$ cat src/rtl/fft_tw_pkg.sv
// Shared constants for the 4096-point radix-4 FFT twiddle path.
// Used by twiddle_addr_gen (address sequencing) and rom_twiddle (storage).
package fft_tw_pkg;

    localparam int NUM_STAGES = 6;
    localparam int ADDR_W     = 11;

    // Encodings are fixed so existing waveform decoders keep working
    typedef enum logic [1:0] {
        ST_IDLE = 2'd0,
        ST_RUN  = 2'd1,
        ST_DONE = 2'd2
    } tw_state_e;

    // Per-stage ROM window: first word, number of distinct twiddles, and how
    // many times that window is replayed so every stage issues 128 beats
    localparam logic [7:0] STAGE_BASE  [NUM_STAGES] = '{8'd0,   8'd1,   8'd2,  8'd4,  8'd12, 8'd44};
    localparam logic [7:0] STAGE_WORDS [NUM_STAGES] = '{8'd1,   8'd1,   8'd2,  8'd8,  8'd32, 8'd128};
    localparam logic [7:0] STAGE_REPS  [NUM_STAGES] = '{8'd128, 8'd128, 8'd64, 8'd16, 8'd4,  8'd1};

    // ROM word address of twiddle w within stage s
    function automatic logic [7:0] stage_addr(input logic [2:0] s, input logic [6:0] w);
        return STAGE_BASE[s] + {1'b0, w};
    endfunction

    // True for the final beat of a stage: last word of the last replay
    function automatic logic is_last_beat(input logic [2:0] s, input logic [6:0] w,
                                          input logic [6:0] r);
        return ({1'b0, w} == STAGE_WORDS[s] - 8'd1) &&
               ({1'b0, r} == STAGE_REPS[s]  - 8'd1);
    endfunction

endpackage

$ cat src/rtl/twiddle_addr_gen.sv
// Twiddle ROM address sequencer for the radix-4 FFT.
// Walks every stage as nested replay/word loops and presents one ROM address
// per beat on a valid/ready handshake; all outputs come straight from flops.
module twiddle_addr_gen
    import fft_tw_pkg::*;
#(
    parameter int NUM_STAGES = fft_tw_pkg::NUM_STAGES,
    parameter int ADDR_W     = fft_tw_pkg::ADDR_W
) (
    input  logic              clk,
    input  logic              rst_n,
    input  logic              start_i,
    input  logic              abort_i,
    input  logic              ready_i,
    output logic [ADDR_W-1:0] addr_o,
    output logic              valid_o,
    output logic [2:0]        stage_o,
    output logic              last_o,
    output logic              busy_o,
    output logic              done_o
);

    tw_state_e   state;
    logic [6:0]  w_cnt;
    logic [6:0]  rep_cnt;
    logic [2:0]  stage_cnt;

    logic        accept;
    logic        w_is_last;
    logic        rep_is_last;
    logic        seq_end;
    logic [6:0]  nxt_w;
    logic [6:0]  nxt_rep;
    logic [2:0]  nxt_stage;
    logic [ADDR_W-1:0] nxt_addr;
    logic        nxt_last;

    assign accept  = valid_o && ready_i;
    assign stage_o = stage_cnt;

    // Work out the beat that follows the current one, wrapping words into
    // replays and replays into stages; seq_end flags the very last beat
    always_comb begin
        w_is_last   = ({1'b0, w_cnt}   == STAGE_WORDS[stage_cnt] - 8'd1);
        rep_is_last = ({1'b0, rep_cnt} == STAGE_REPS[stage_cnt]  - 8'd1);
        nxt_w       = w_cnt + 7'd1;
        nxt_rep     = rep_cnt;
        nxt_stage   = stage_cnt;
        seq_end     = 1'b0;
        if (w_is_last) begin
            nxt_w = '0;
            if (rep_is_last) begin
                nxt_rep = '0;
                if (stage_cnt == 3'(NUM_STAGES - 1)) begin
                    seq_end = 1'b1;
                end else begin
                    nxt_stage = stage_cnt + 3'd1;
                end
            end else begin
                nxt_rep = rep_cnt + 7'd1;
            end
        end
        nxt_addr = ADDR_W'(stage_addr(nxt_stage, nxt_w));
        nxt_last = is_last_beat(nxt_stage, nxt_w, nxt_rep);
    end

    // Control FSM plus loop counters; abort wins over start and handshake,
    // and a beat only advances when the consumer accepts it
    always_ff @(posedge clk or posedge rst_n) begin
        if (rst_n) begin
            state     <= ST_IDLE;
            w_cnt     <= '0;
            rep_cnt   <= '0;
            stage_cnt <= '0;
            addr_o    <= '0;
            valid_o   <= 1'b0;
            last_o    <= 1'b0;
            busy_o    <= 1'b0;
            done_o    <= 1'b0;
        end else if (abort_i) begin
            state     <= ST_IDLE;
            w_cnt     <= '0;
            rep_cnt   <= '0;
            stage_cnt <= '0;
            addr_o    <= '0;
            valid_o   <= 1'b0;
            last_o    <= 1'b0;
            busy_o    <= 1'b0;
            done_o    <= 1'b0;
        end else begin
            done_o <= 1'b0;
            case (state)
                ST_IDLE: begin
                    if (start_i) begin
                        state     <= ST_RUN;
                        w_cnt     <= '0;
                        rep_cnt   <= '0;
                        stage_cnt <= '0;
                        addr_o    <= ADDR_W'(stage_addr(3'd0, 7'd0));
                        last_o    <= is_last_beat(3'd0, 7'd0, 7'd0);
                        valid_o   <= 1'b1;
                        busy_o    <= 1'b1;
                    end
                end
                ST_RUN: begin
                    if (accept) begin
                        if (seq_end) begin
                            state     <= ST_DONE;
                            w_cnt     <= '0;
                            rep_cnt   <= '0;
                            stage_cnt <= '0;
                            addr_o    <= '0;
                            last_o    <= 1'b0;
                            valid_o   <= 1'b0;
                            busy_o    <= 1'b0;
                            done_o    <= 1'b1;
                        end else begin
                            w_cnt     <= nxt_w;
                            rep_cnt   <= nxt_rep;
                            stage_cnt <= nxt_stage;
                            addr_o    <= nxt_addr;
                            last_o    <= nxt_last;
                        end
                    end
                end
                ST_DONE: begin
                    state <= ST_IDLE;
                end
                default: begin
                    state <= ST_IDLE;
                end
            endcase
        end
    end

endmodule

$ cat config.mk
export PLATFORM = asap7
export DESIGN_NAME = twiddle_addr_gen
export DESIGN_NICKNAME = d
export VERILOG_FILES = /design/src/rtl/fft_tw_pkg.sv /design/src/rtl/twiddle_addr_gen.sv
export SDC_FILE = /design/constraint.sdc
export NUM_CORES = 1
export LEC_CHECK = 0
export ABC_AREA = 1
export BUFFER_PORTS_ARGS = -buffer_cell BUFx2_ASAP7_75t_R
export CAP_MARGIN = 20
export CORE_MARGIN = 1.2
export CORE_UTILIZATION = 61
export CORNER = BC
export DETAILED_ROUTE_END_ITERATION = 10
export MAX_ROUTING_LAYER = M5
export PLACE_DENSITY = 0.81
export SYNTH_ARGS = -nofsm -noshare
export SYNTH_HDL_FRONTEND = slang
export SYNTH_SLANG_ARGS = --single-unit
$ cat constraint.sdc
# times in ps, capacitances in fF
create_clock -name clk -period 325 [get_ports clk]
set_input_delay 65 -clock clk [delete_from_list [all_inputs] [get_ports clk]]
set_output_delay 65 -clock clk [all_outputs]
set_load 1 [all_outputs]
Word level (Yosys, flattened, before mapping) --
Memories as Yosys holds them, arrays and structs flattened. Index checks and enable logic that the tools add are counted.
Storage, ports and cells: bits in registers 33, bits in read-only memories 320, input port bits 5, output and inout bits 18, memories kept 5
Operators by class: add/subtract/negate cells 8, magnitude comparators 2, equality and inequality tests 9, multiplexer cells 57, bitwise logic cells 2, reduce and logical (&&, ||, !) cells 7
Memories:
- (name not given) | depth 8, width 8, read ports 1, clocked after Yosys merged registers in 0, write ports 0, RTL line fft_tw_pkg.sv:30 | ({1'b0, r} == STAGE_REPS[s] - 8'd1);
- (name not given) | depth 8, width 8, read ports 1, clocked after Yosys merged registers in 0, write ports 0, RTL line fft_tw_pkg.sv:29 | return ({1'b0, w} == STAGE_WORDS[s] - 8'd1) &&
- (name not given) | depth 8, width 8, read ports 1, clocked after Yosys merged registers in 0, write ports 0, RTL line fft_tw_pkg.sv:23 | return STAGE_BASE[s] + {1'b0, w};
- (name not given) | depth 8, width 8, read ports 1, clocked after Yosys merged registers in 0, write ports 0, RTL line twiddle_addr_gen.sv:45 | rep_is_last = ({1'b0, rep_cnt} == STAGE_REPS[stage_cnt] - 8'd1);
- (name not given) | depth 8, width 8, read ports 1, clocked after Yosys merged registers in 0, write ports 0, RTL line twiddle_addr_gen.sv:44 | w_is_last = ({1'b0, w_cnt} == STAGE_WORDS[stage_cnt] - 8'd1);
Operators with widths (count):
- two-way mux 8 bit | 11
- two-way mux 7 bit | 10
- two-way mux 11 bit | 3
- equality test 7 x 8 -> 1 bit | 4
- subtractor 8 x 1 -> 8 bit, second input constant | 4
- case mux 7 bit (2 select lines) | 2
- case mux 11 bit (2 select lines) | 1
- two-way mux 3 bit | 7
- two-way mux 1 bit | 15
- adder 7 x 1 -> 7 bit, second input constant | 2
- inequality test 3 bit, second input constant | 3
- adder 8 x 7 -> 8 bit | 1
- greater-or-equal comparator 4 bit, second input constant | 2
- two-way mux 2 bit | 4
- NOT 3 -> 4 bit | 2
- case mux 3 bit (2 select lines) | 1
- AND reduction 3 bit | 2
- case mux 1 bit (2 select lines) | 2
- case mux 2 bit (2 select lines) | 1
- AND reduction 4 bit | 1
- adder 3 x 1 -> 3 bit, second input constant | 1
- equality test 3 bit, second input constant | 1
- nonzero test 3 bit | 1
- equality test 2 x 1 -> 1 bit, second input constant | 1
- other kinds (2) | 3

Depth between registers and ports, before layout --
Gate-level depths: netlist (run 1).
word-level depth 19, gate-level depth with buffers 18, gate-level depth less buffers 17

Worst setup path before layout (run 1) --
OpenSTA, ideal clock, no wires.
kind reg2reg, from register stage_cnt[2] (netlist: stage_o[2]), to register addr_o[4], setup time 14.7 ps, arrival time 292.2 ps, required time 310.3 ps, path slack 18.1 ps, stages on the path, launching flop included 17, period minus slack after synthesis 306.9 ps, cells stage by stage DFFASRHQNx1 BUFx12f OAI21x1 NAND2x1 INVx1 NOR2x2 NAND3x2 NOR2x1 OAI21x1 NAND2x2 NAND2x1 NAND2x2 INVx1 OAI21x1 OAI21x1 XOR2x1 AO21x2
On the way: cells in the longest elaborated chain, start to end 17
Ends and longest elaborated chain:
- start: declaration | RTL line twiddle_addr_gen.sv:26 | logic [2:0] stage_cnt;
- start signal: assignment | RTL line twiddle_addr_gen.sv:120 | stage_cnt <= nxt_stage;
- NOT 3 -> 4 bit (implied by the code) | RTL line twiddle_addr_gen.sv:44, twiddle_addr_gen.sv:45
- memory read (8 x 8 bit)
- two-way mux 8 bit (implied by the code) (2 in a row) | RTL line twiddle_addr_gen.sv:45
- subtractor 8 x 1 -> 8 bit | RTL line twiddle_addr_gen.sv:45
- equality test 7 x 8 -> 1 bit | RTL line twiddle_addr_gen.sv:45
- two-way mux 3 bit | RTL line twiddle_addr_gen.sv:52 | if (rep_is_last) begin
- two-way mux 3 bit | RTL line twiddle_addr_gen.sv:50 | if (w_is_last) begin
- NOT 3 -> 4 bit (implied by the code) | RTL line fft_tw_pkg.sv:23
- memory read (8 x 8 bit)
- two-way mux 8 bit (implied by the code) (2 in a row) | RTL line fft_tw_pkg.sv:23
- adder 8 x 7 -> 8 bit | RTL line fft_tw_pkg.sv:23
- two-way mux 8 bit * | RTL line twiddle_addr_gen.sv:107 | if (seq_end) begin
- two-way mux 11 bit * | RTL line twiddle_addr_gen.sv:106 | if (accept) begin
- case mux 11 bit (2 select lines) * | RTL line twiddle_addr_gen.sv:92 | case (state)
- two-way mux 11 bit * | RTL line twiddle_addr_gen.sv:80 | end else if (abort_i) begin
- end signal: assignment | RTL line twiddle_addr_gen.sv:99 | addr_o <= ADDR_W'(stage_addr(3'd0, 7'd0));
- end signal: assignment | RTL line twiddle_addr_gen.sv:121 | addr_o <= nxt_addr;
- end: declaration | RTL line twiddle_addr_gen.sv:15 | output logic [ADDR_W-1:0] addr_o,
Every way passes the cells marked *; elsewhere a longest branch is shown, timed or not. The select of a mux whose other input is x is not followed. A chain may end at the register's enable or synchronous reset.

Worst setup path after layout (run 1) --
from register stage_cnt[2] (netlist: stage_o[2]), to register addr_o[6]
Same word-level chain as after synthesis.

==> flow_metrics.tcl, run 1 <==
set metrics [dict create \
    synth_area_leaders "DFFASRHQNx1, NAND2x1, NOR2x1" \
    track_usage 0.122 \
    min_period_ps 313 \
    vdd_ir_drop_max_v 0.00194 \
    r2r.worst_path.cells 17 \
    yosysTopAreaCell "DFFASRHQNx1" \
    layout_commonest_cell "INVx1" \
    finalHoldViolCount 0 \
    nNetsFinal 413 \
    synth_warnings 1 \
    ys_seq_area_frac 0.279 \
    synthXorXnorAreaFrac 0.0401 \
    diodes 0 \
    first_iter_violations 63 \
    crit_start "stage_o[2]" \
    worst-path-max-fanout 6 \
    syn2layout_area_growth_pct 16.6 \
    wl_per_cell_um 1.80 \
    p_switching_uw 76.3 \
    startpoint_type "flip-flop" \
    slew_headroom 0.394 \
    mostFrequentLayoutCells "INVx1, NAND2x1, NOR2x1" \
    die-area_um2 112 \
    setup_tns_ps 0 \
    drv_cap 0 \
    cts_made_buffers 5 \
    ioPinCount 23 \
    hp-class "in -> reg" \
    pwr-share-clk 0.501 \
    fillers 358 \
    postRouteAntennaNets 0 \
    worstPathRequired_ps 350 \
    die_x_um 10.6 \
    cp-endpoint "addr_o[6]" \
    gp_congestion 0.685 \
    cts.clk_slew.worst_paths_ps 24 \
    wl_m4_um 102 \
    reg2reg_from "stage_o[2]" \
    pwr_density_cell_nw_per_um2 4630 \
    rows 29 \
    setup_viol 0 \
    htree_levels 2 \
    holdWs_ps 39.9 \
    cts_tree "built" \
    ys_ff_latch 30 \
    grt_pass1_vias 2873 \
    m2Wirelength_um 302 \
    p_leak_uw 0.0290 \
    start_util 0.643 \
    drive_above_1_share 0.271 \
    r2r_slack_ps 12 \
    hold_path_depth 2 \
    clkLatencyLatePin_ps 38 \
    totalWireLength_um 839 \
    drt_first_pass_iters 3 \
    wl_m3_um 418 \
    p_int_uw 144 \
    syn_inst 335 \
    synth_top_area_share 0.279 \
    crit_arrival_ps 337 \
    skew_ps 3.79 \
    grt_overflow_total 0 \
    rsz0062_at_grt "false" \
    combPwrFrac 0.139 \
    crit_type "reg -> reg" \
    max_freq_ghz 3.20 \
    pwr-share-seq 0.360 \
    ys.flop_type "DFFASRHQNx1" \
    synthAdderAreaFrac 0.00644 \
    io_buffer_count 19 \
    grt_first_pass_wirelength_mm 1.35 \
    synthSimpleGateAreaFrac 0.340 \
    async_flop_share 1.00 \
    grt_max_degree 31 \
    avgViaCountPerCell 6.70 \
    outcome "finished, final reports clean" \
    synth_comb_area_leader "simple AND/OR/NAND/NOR gates" \
    p_total_uw 220 \
    worstSetupEndpointType "flip-flop" \
    swShare 0.346 \
    dpl.hpwl_um 666 \
    cts_buffer_depth 2 \
    layout_worst_path_cycle_share 0.962 \
    fp.dieH_um 10.6 \
    drc 0 \
    vias 3128 \
    syn_avg_cell_area_um2 0.122 \
    ys_types 36 \
    finalMaxSlewViolations 0 \
    synth_compound_area_frac 0.230 \
    core-area_um2 63.4 \
    netlist_area_um2 40.8 \
    r2r_end "addr_o[6]" \
    clock_sinks 30 \
    cts_root_buffer "BUFx2" \
    worstMarginPinSlew_ps 194 \
]
cell type report:
class | instances | area (um2) | share of cell area
clock inverter | 1 | 0.0875 | 0.00184
clock buffer | 7 | 0.773 | 0.0163
multi-input combinational | 227 | 25.2 | 0.530
tap | 58 | 1.69 | 0.0356
inverter | 64 | 2.95 | 0.0620
sequential | 30 | 11.4 | 0.239
timing repair buffer | 47 | 4.01 | 0.0844
tie | 33 | 1.44 | 0.0304
worst min path at each step:
stage	start	to	slack, ps
2_1_floorplan	addr_o[3]	addr_o[3]	38
3_3_place_gp	addr_o[3]	addr_o[3]	39
3_5_place_dp	addr_o[3]	addr_o[3]	40
4_1_cts	start_i	state[0]	40
5_1_grt	start_i	state[0]	39
6_report	start_i	state[0]	40
power groups by stage:
stage	logic, uW	clock network (uW)	registers (uW)
floorplan	25.6	0	81.9
global placement	29.9	0	82.0
detailed placement	30.2	0	82.1
CTS	30.3	112	79.4
global route	32.2	114	79.5
finish	30.6	110	79.4
sequential cells by signal, indices dropped and copies added, names as in the netlist:
| signal | cells |
|---|---|
| addr_o | 8 |
| busy_o | 1 |
| done_o | 1 |
| last_o | 1 |
| rep_cnt | 7 |
| stage_o | 3 |
| state | 2 |
| w_cnt | 7 |
layer usage:
layer | GRT usage | share of wire
M2 | 0.225 | 0.36
M6 | - | 0
M7 | - | 0
M5 | 0.0177 | 0.018
M4 | 0.0211 | 0.12
M3 | 0.190 | 0.50
cell usage after synthesis (8+ instances only):
master / n
XOR2x2: 8
AO21x1: 14
NAND2x1: 42
DFFASRHQNx1: 30
NOR2x1: 37
NAND3x1: 11
OAI21x1: 23
INVx1: 56
AO32x1: 8
OA21x2: 9
AND3x1: 8
AOI21x1: 11
BUFx2: 8
AND2x2: 12
stage by stage:
step	setup WS [ps]	cell area, um2	instances	utilization
final	12.3	47.5	467	0.749
after floorplan	18.1	42.1	366	-
after detailed placement	12.3	45.9	453	0.724
after global placement	16.4	45.9	453	0.724
after global routing	1.36	47.5	467	0.749
after CTS	6.00	46.8	461	0.737
logic make-up after synthesis:
| group | Yosys count |
|---|---|
| AND/OR/NAND/NOR | 133 |
| AO/OA/AOI/OAI | 82 |
| buffers and inverters | 76 |
| flip-flops | 30 |
| XOR/XNOR | 10 |
| adder cells (fa/ha/maj) | 2 |
| other | 2 |
critical path, stage by stage, from the launching register on:
cell	delay, ps
DFFASRHQNx1	46
BUFx6f	19
BUFx6f	16
INVx2	9
AOI21x1	10
NOR2x1	18
NAND2x1	19
NOR3x1	22
NAND2x2	18
OAI21x1	14
AO21x2	24
NAND2x2	15
OAI21x1	13
INVx2	8
OAI21x1	14
AOI21x1	12
OAI21x1	9
OAI21x1	10
timing repair:
item                       in CTS  in global routing
hold buffers                    0                  0
resized for setup               0                  4
setup endpoints to repair       0                  5
setup buffers                   0                  6
Power figures use the tool's default switching activity.
==> run 2, diff against run 1 <==
--- a/config.mk
+++ b/config.mk
@@ -9,11 +9,11 @@
 export BUFFER_PORTS_ARGS = -buffer_cell BUFx2_ASAP7_75t_R
 export CAP_MARGIN = 20
 export CORE_MARGIN = 1.2
-export CORE_UTILIZATION = 61
+export CORE_UTILIZATION = 37
 export CORNER = BC
 export DETAILED_ROUTE_END_ITERATION = 10
 export MAX_ROUTING_LAYER = M5
-export PLACE_DENSITY = 0.81
+export PLACE_DENSITY = 0.54
 export SYNTH_ARGS = -nofsm -noshare
 export SYNTH_HDL_FRONTEND = slang
 export SYNTH_SLANG_ARGS = --single-unit
==> flow_metrics.tcl, run 2 (synthesis results as in run 1) <==
set metrics [dict create \
    clkLatencyLatePin_ps 37 \
    skew_ps 3.05 \
    crit_type "reg -> reg" \
    layout_commonest_cell "INVx1" \
    cts_root_buffer "BUFx2" \
    track_usage 0.0872 \
    grt_overflow_total 0 \
    drt_first_pass_iters 4 \
    grt_first_pass_wirelength_mm 1.39 \
    grt_max_degree 31 \
    mostFrequentLayoutCells "INVx1, NAND2x1, NOR2x1" \
    fillers 600 \
    startpoint_type "flip-flop" \
    avgViaCountPerCell 6.23 \
    vdd_ir_drop_max_v 0.00112 \
    p_leak_uw 0.0280 \
    worstSetupEndpointType "flip-flop" \
    max_freq_ghz 3.17 \
    path_cells "BUFx6f, BUFx6f, NAND3x1, NAND2x1, NAND2x1, NOR3x2, BUFx6f, NAND2x2, OAI21x1, AO21x2, NAND2x2, OAI21x1, INVx2, OAI21x1, AOI21x1, OAI21x1, OAI21x1" \
    crit_arrival_ps 339 \
    cts_made_buffers 5 \
    setup_viol 0 \
    syn2layout_area_growth_pct 15.9 \
    cts_buffer_depth 2 \
    worst-path-max-fanout 6 \
    top_register "addr_o" \
    worstPathRequired_ps 349 \
    totalWireLength_um 885 \
    grt_pass1_vias 2735 \
    fp.dieH_um 12.9 \
    layout_worst_path_cycle_share 0.971 \
    reg2reg_from "stage_o[2]" \
    dp_slack_ps 2.30 \
    drc 0 \
    first_iter_violations 39 \
    setup_ws_ps 9.49 \
    hp-class "reg -> reg" \
    worstMarginPinSlew_ps 192 \
    ioPinCount 23 \
    slew_headroom 0.399 \
    min_period_ps 316 \
    die-area_um2 166 \
    dpl.hpwl_um 715 \
    cpMostUsedCell "OAI21x1" \
    postRouteAntennaNets 0 \
    drive_above_1_share 0.261 \
    clock_sinks 30 \
    htree_levels 2 \
    p_total_uw 185 \
    largest_reg_flops 8 \
    finalMaxSlewViolations 0 \
    finalHoldViolCount 0 \
    io_buffer_count 19 \
    r2r.worst_path.cells 17 \
    diodes 0 \
    core-area_um2 107 \
    crit_start "stage_o[2]" \
    drv_cap 0 \
    r2r_end "addr_o[6]" \
    start_util 0.381 \
    die_x_um 12.9 \
    outcome "finished, final reports clean" \
    r2r_slack_ps 9 \
    pwr_density_cell_nw_per_um2 3910 \
    cts.clk_slew.worst_paths_ps 21 \
    wl_per_cell_um 1.85 \
    holdWs_ps 40.1 \
    hold_path_depth 1 \
    nNetsFinal 408 \
    regArea_um2 11.4 \
    gp_congestion 0.633 \
    vias 2982 \
    cp-endpoint "addr_o[6]" \
    max_stage_delay_ps 48 \
    multiInputGateArea_um2 25.2 \
    rows 38 \
    top_regs "addr_o (8), rep_cnt (7), w_cnt (7)" \
    cts_tree "built" \
    crit_slowest_cell "DFFASRHQNx1" \
]
run 2: cell types whose count changed in the layout (fill, tap and decap cells not counted), sizes merged:
| cell | delta |
|---|---|
| INV | -1 |
| BUF | -5 |
run 2: worst min-delay path by stage:
stage | from | endpoint | slack [ps]
floorplan | addr_o[3] | addr_o[3] | 38
global placement | addr_o[3] | addr_o[3] | 39
detailed placement | addr_o[3] | addr_o[3] | 40
CTS | addr_o[3] | addr_o[3] | 40
global route | start_i | state[0] | 41
finish | addr_o[3] | addr_o[3] | 40
run 2: per-stage QoR:
| stage | util | cell area, um2 | TNS [ps] | cells |
|---|---|---|---|---|
| floorplan | - | 42.1 | 0 | 366 |
| global placement | 0.433 | 46.3 | 0 | 470 |
| detailed placement | 0.433 | 46.3 | 0 | 470 |
| CTS | 0.440 | 47.1 | 0 | 479 |
| global route | 0.442 | 47.2 | -0.191 | 479 |
| finish | 0.442 | 47.2 | 0 | 479 |
run 2: final cells by class:
type / instances / share of cell area
Timing Repair Buffer: 42 / 0.0756
Multi-Input combinational cell: 227 / 0.533
Inverter: 64 / 0.0624
Clock buffer: 7 / 0.0108
Tap cell: 76 / 0.0469
Tie cell: 33 / 0.0306
Sequential cell: 30 / 0.241
run 2: what timing repair did:
item / 4_1_cts / 5_1_grt
pin swaps: 0 / 4
endpoints found under the setup margin: 1 / 4
setup buffers: 2 / 0
gates resized for setup: 0 / 4
gates cloned: 0 / 0
hold buffers: 0 / 0
run 2: metal layers:
layer	routed length, um	vias up	global-route usage
M1	-	1172	-
M2	382	1663	0.166
M3	423	130	0.130
M4	59	17	0.0137
M5	20	0	0.0165
M6	0	0	-
M7	0	-	-
run 2: critical path, delay by kind of cell, from the launching register on:
kind	cells	cell delay, ps
AND/OR/NAND/NOR	6	91
flip-flops	1	48
buffers and inverters	4	63
AO/OA/AOI/OAI	7	96
run 2: power by group:
group	total, uW	switching (uW)	internal (uW)
combinational	30.2	21.8	8.33
clock	75.0	46.4	28.5
sequential	79.5	0.948	78.6
==> run 3, diff against run 2 <==
--- a/config.mk
+++ b/config.mk
@@ -12,8 +12,8 @@
 export CORE_UTILIZATION = 37
 export CORNER = BC
 export DETAILED_ROUTE_END_ITERATION = 10
-export MAX_ROUTING_LAYER = M5
 export PLACE_DENSITY = 0.54
+export RECOVER_POWER = 50
 export SYNTH_ARGS = -nofsm -noshare
 export SYNTH_HDL_FRONTEND = slang
 export SYNTH_SLANG_ARGS = --single-unit
==> constraint.sdc (replaced) <==
# times in ps, capacitances in fF
create_clock -name clk -period 325 [get_ports clk]
set_input_delay 65 -clock clk [delete_from_list [all_inputs] [get_ports clk]]
set_output_delay 65 -clock clk [all_outputs]
set_load 2 [all_outputs]
==> flow_metrics.tcl, run 3 (synthesis results as in run 1) <==
set metrics [dict create \
    hold_end "addr_o[3]" \
    largest_reg_flops 8 \
    vias 2949 \
    grt_first_pass_wirelength_mm 1.42 \
    r2r_end "addr_o[6]" \
    drc 0 \
    htree_levels 2 \
    clkLatencyLatePin_ps 38 \
    drive_above_1_share 0.258 \
    cts_tree "built" \
    fillers 587 \
    drt_first_pass_iters 4 \
    final_util 0.443 \
    track_usage 0.0676 \
    cts_root_buffer "BUFx2" \
    die-area_um2 166 \
    slew_headroom 0.369 \
    multiInputGateArea_um2 25.2 \
    vdd_ir_drop_max_v 0.00154 \
    crit_arrival_ps 340 \
    rsz0062_at_grt "false" \
    min_period_ps 314 \
    top_usage_layer "M2" \
    wl_m3_um 426 \
    clock_sinks 30 \
    layout_worst_path_cycle_share 0.967 \
    r2r.worst_path.cells 17 \
    m2Wirelength_um 383 \
    wl_m4_um 61 \
    ioPinCount 23 \
    worstSetupEndpointType "flip-flop" \
    layout_commonest_cell "INVx1" \
    p_leak_uw 0.0280 \
    worstPathRequired_ps 350 \
    nNetsFinal 407 \
    top_register "addr_o" \
    cpMostUsedCell "OAI21x1" \
    totalWireLength_um 895 \
    cts_made_buffers 5 \
    setup_tns_ps 0 \
    grt_util_m4 0.0132 \
    hold_path_depth 1 \
    outcome "finished, final reports clean" \
    dp.cells 470 \
    die_x_um 12.9 \
    m2_usage 0.166 \
    startpoint_type "flip-flop" \
    skew_ps 3.99 \
    rows 38 \
    path_cells "BUFx6f, BUFx6f, NAND3x1, NAND2x1, NAND2x1, NOR3x2, BUFx3, NAND2x2, OAI21x1, AO21x2, NAND2x2, OAI21x1, INVx2, OAI21x1, AOI21x1, OAI21x1, OAI21x1" \
    cts.clk_slew.worst_paths_ps 23 \
    hold_start "addr_o[3]" \
    max_freq_ghz 3.18 \
    fp.dieH_um 12.9 \
    setup_viol 0 \
    core-area_um2 107 \
    diodes 0 \
    drv_cap 0 \
    worst-path-max-fanout 6 \
    pwr_density_cell_nw_per_um2 4640 \
    grt_overflow_total 0 \
    ctsHoldBuffers 0 \
    start_util 0.381 \
    top_regs "addr_o (8), rep_cnt (7), w_cnt (7)" \
    grt_max_degree 31 \
    postRouteAntennaNets 0 \
    crit_type "reg -> reg" \
    io_buffer_count 19 \
    first_iter_violations 78 \
    wl_per_cell_um 1.87 \
    worstMarginPinSlew_ps 202 \
    syn2layout_area_growth_pct 16.3 \
    finalMaxSlewViolations 0 \
    crit_slowest_cell "DFFASRHQNx1" \
    hp-class "reg -> reg" \
    avgViaCountPerCell 6.16 \
    regArea_um2 11.4 \
    grt_use_m3 0.132 \
    reg2reg_from "stage_o[2]" \
    cts_buffer_depth 2 \
    dpl.hpwl_um 723 \
    mostFrequentLayoutCells "INVx1, NAND2x1, NOR2x1" \
    layoutNonFillerInstCount 479 \
    r2r_slack_ps 11 \
    finalHoldViolCount 0 \
    grt_pass1_vias 2763 \
    max_stage_delay_ps 46 \
    gp_congestion 0.582 \
]
## run 3: changes by cell type in the layout (fill, tap and decap cells not counted)
cell,previous run,this run
BUFx2,26,25
BUFx12,0,1
BUFx8,0,1
BUFx6f,3,2
AO21x2,3,2
AO21x1,13,14
## run 3: worst max-delay path by stage
stage / start / endpoint / slack [ps]
final: stage_o[2] / addr_o[6] / 11
after global routing: stage_o[2] / addr_o[6] / 0.8
after CTS: stage_o[0] / addr_o[5] / 12
after detailed placement: stage_o[2] / last_o / 2
after global placement: stage_o[2] / last_o / 4
after floorplan: stage_o[2] / addr_o[4] / 18
## run 3: area by class of cell
cell class                      instances  share of cell area
Inverter                               64              0.0621
Multi-Input combinational cell        227               0.531
Timing Repair Buffer                   41              0.0723
Tie cell                               33              0.0305
Sequential cell                        30               0.240
Clock buffer                            8              0.0178
Tap cell                               76              0.0468
## run 3: repair_timing
action                                  4_1_cts  5_1_grt
setup buffers                                 1        0
endpoints found under the setup margin        1        3
gates resized for setup                       0        1
gates cloned                                  0        0
pin swaps                                     0        2
## run 3: where the power goes
part	internal [uW]	switching, uW
logic	8.36	23.0
clock network	59.0	50.2
registers	78.5	0.945
## run 3: metal layers
metal | vias to the layer above | part of all wire
M7 | - | 0
M6 | 0 | 0
M5 | 0 | 0.027
M4 | 19 | 0.068
M3 | 132 | 0.48
M2 | 1625 | 0.43
M1 | 1173 | -
## run 3: worst max-delay path, delay by kind of cell, from the launching register on
| kind | cells | cell delay (ps) |
|---|---|---|
| buf+inv | 4 | 66 |
| flops | 1 | 46 |
| compound gates | 7 | 96 |
| simple gates | 6 | 90 |
## run 3: per-stage QoR
stage / hold WS (ps) / worst slack, ps / area (um2) / total power [uW]
after CTS: 40.0 / 11.9 / 47.3 / 222
after global placement: 39.2 / 4.11 / 46.3 / 113
after global routing: 39.3 / 0.755 / 47.4 / 228
after floorplan: 37.9 / 18.1 / 42.1 / 108
final: 39.8 / 10.7 / 47.4 / 220
after detailed placement: 39.4 / 1.89 / 46.3 / 114
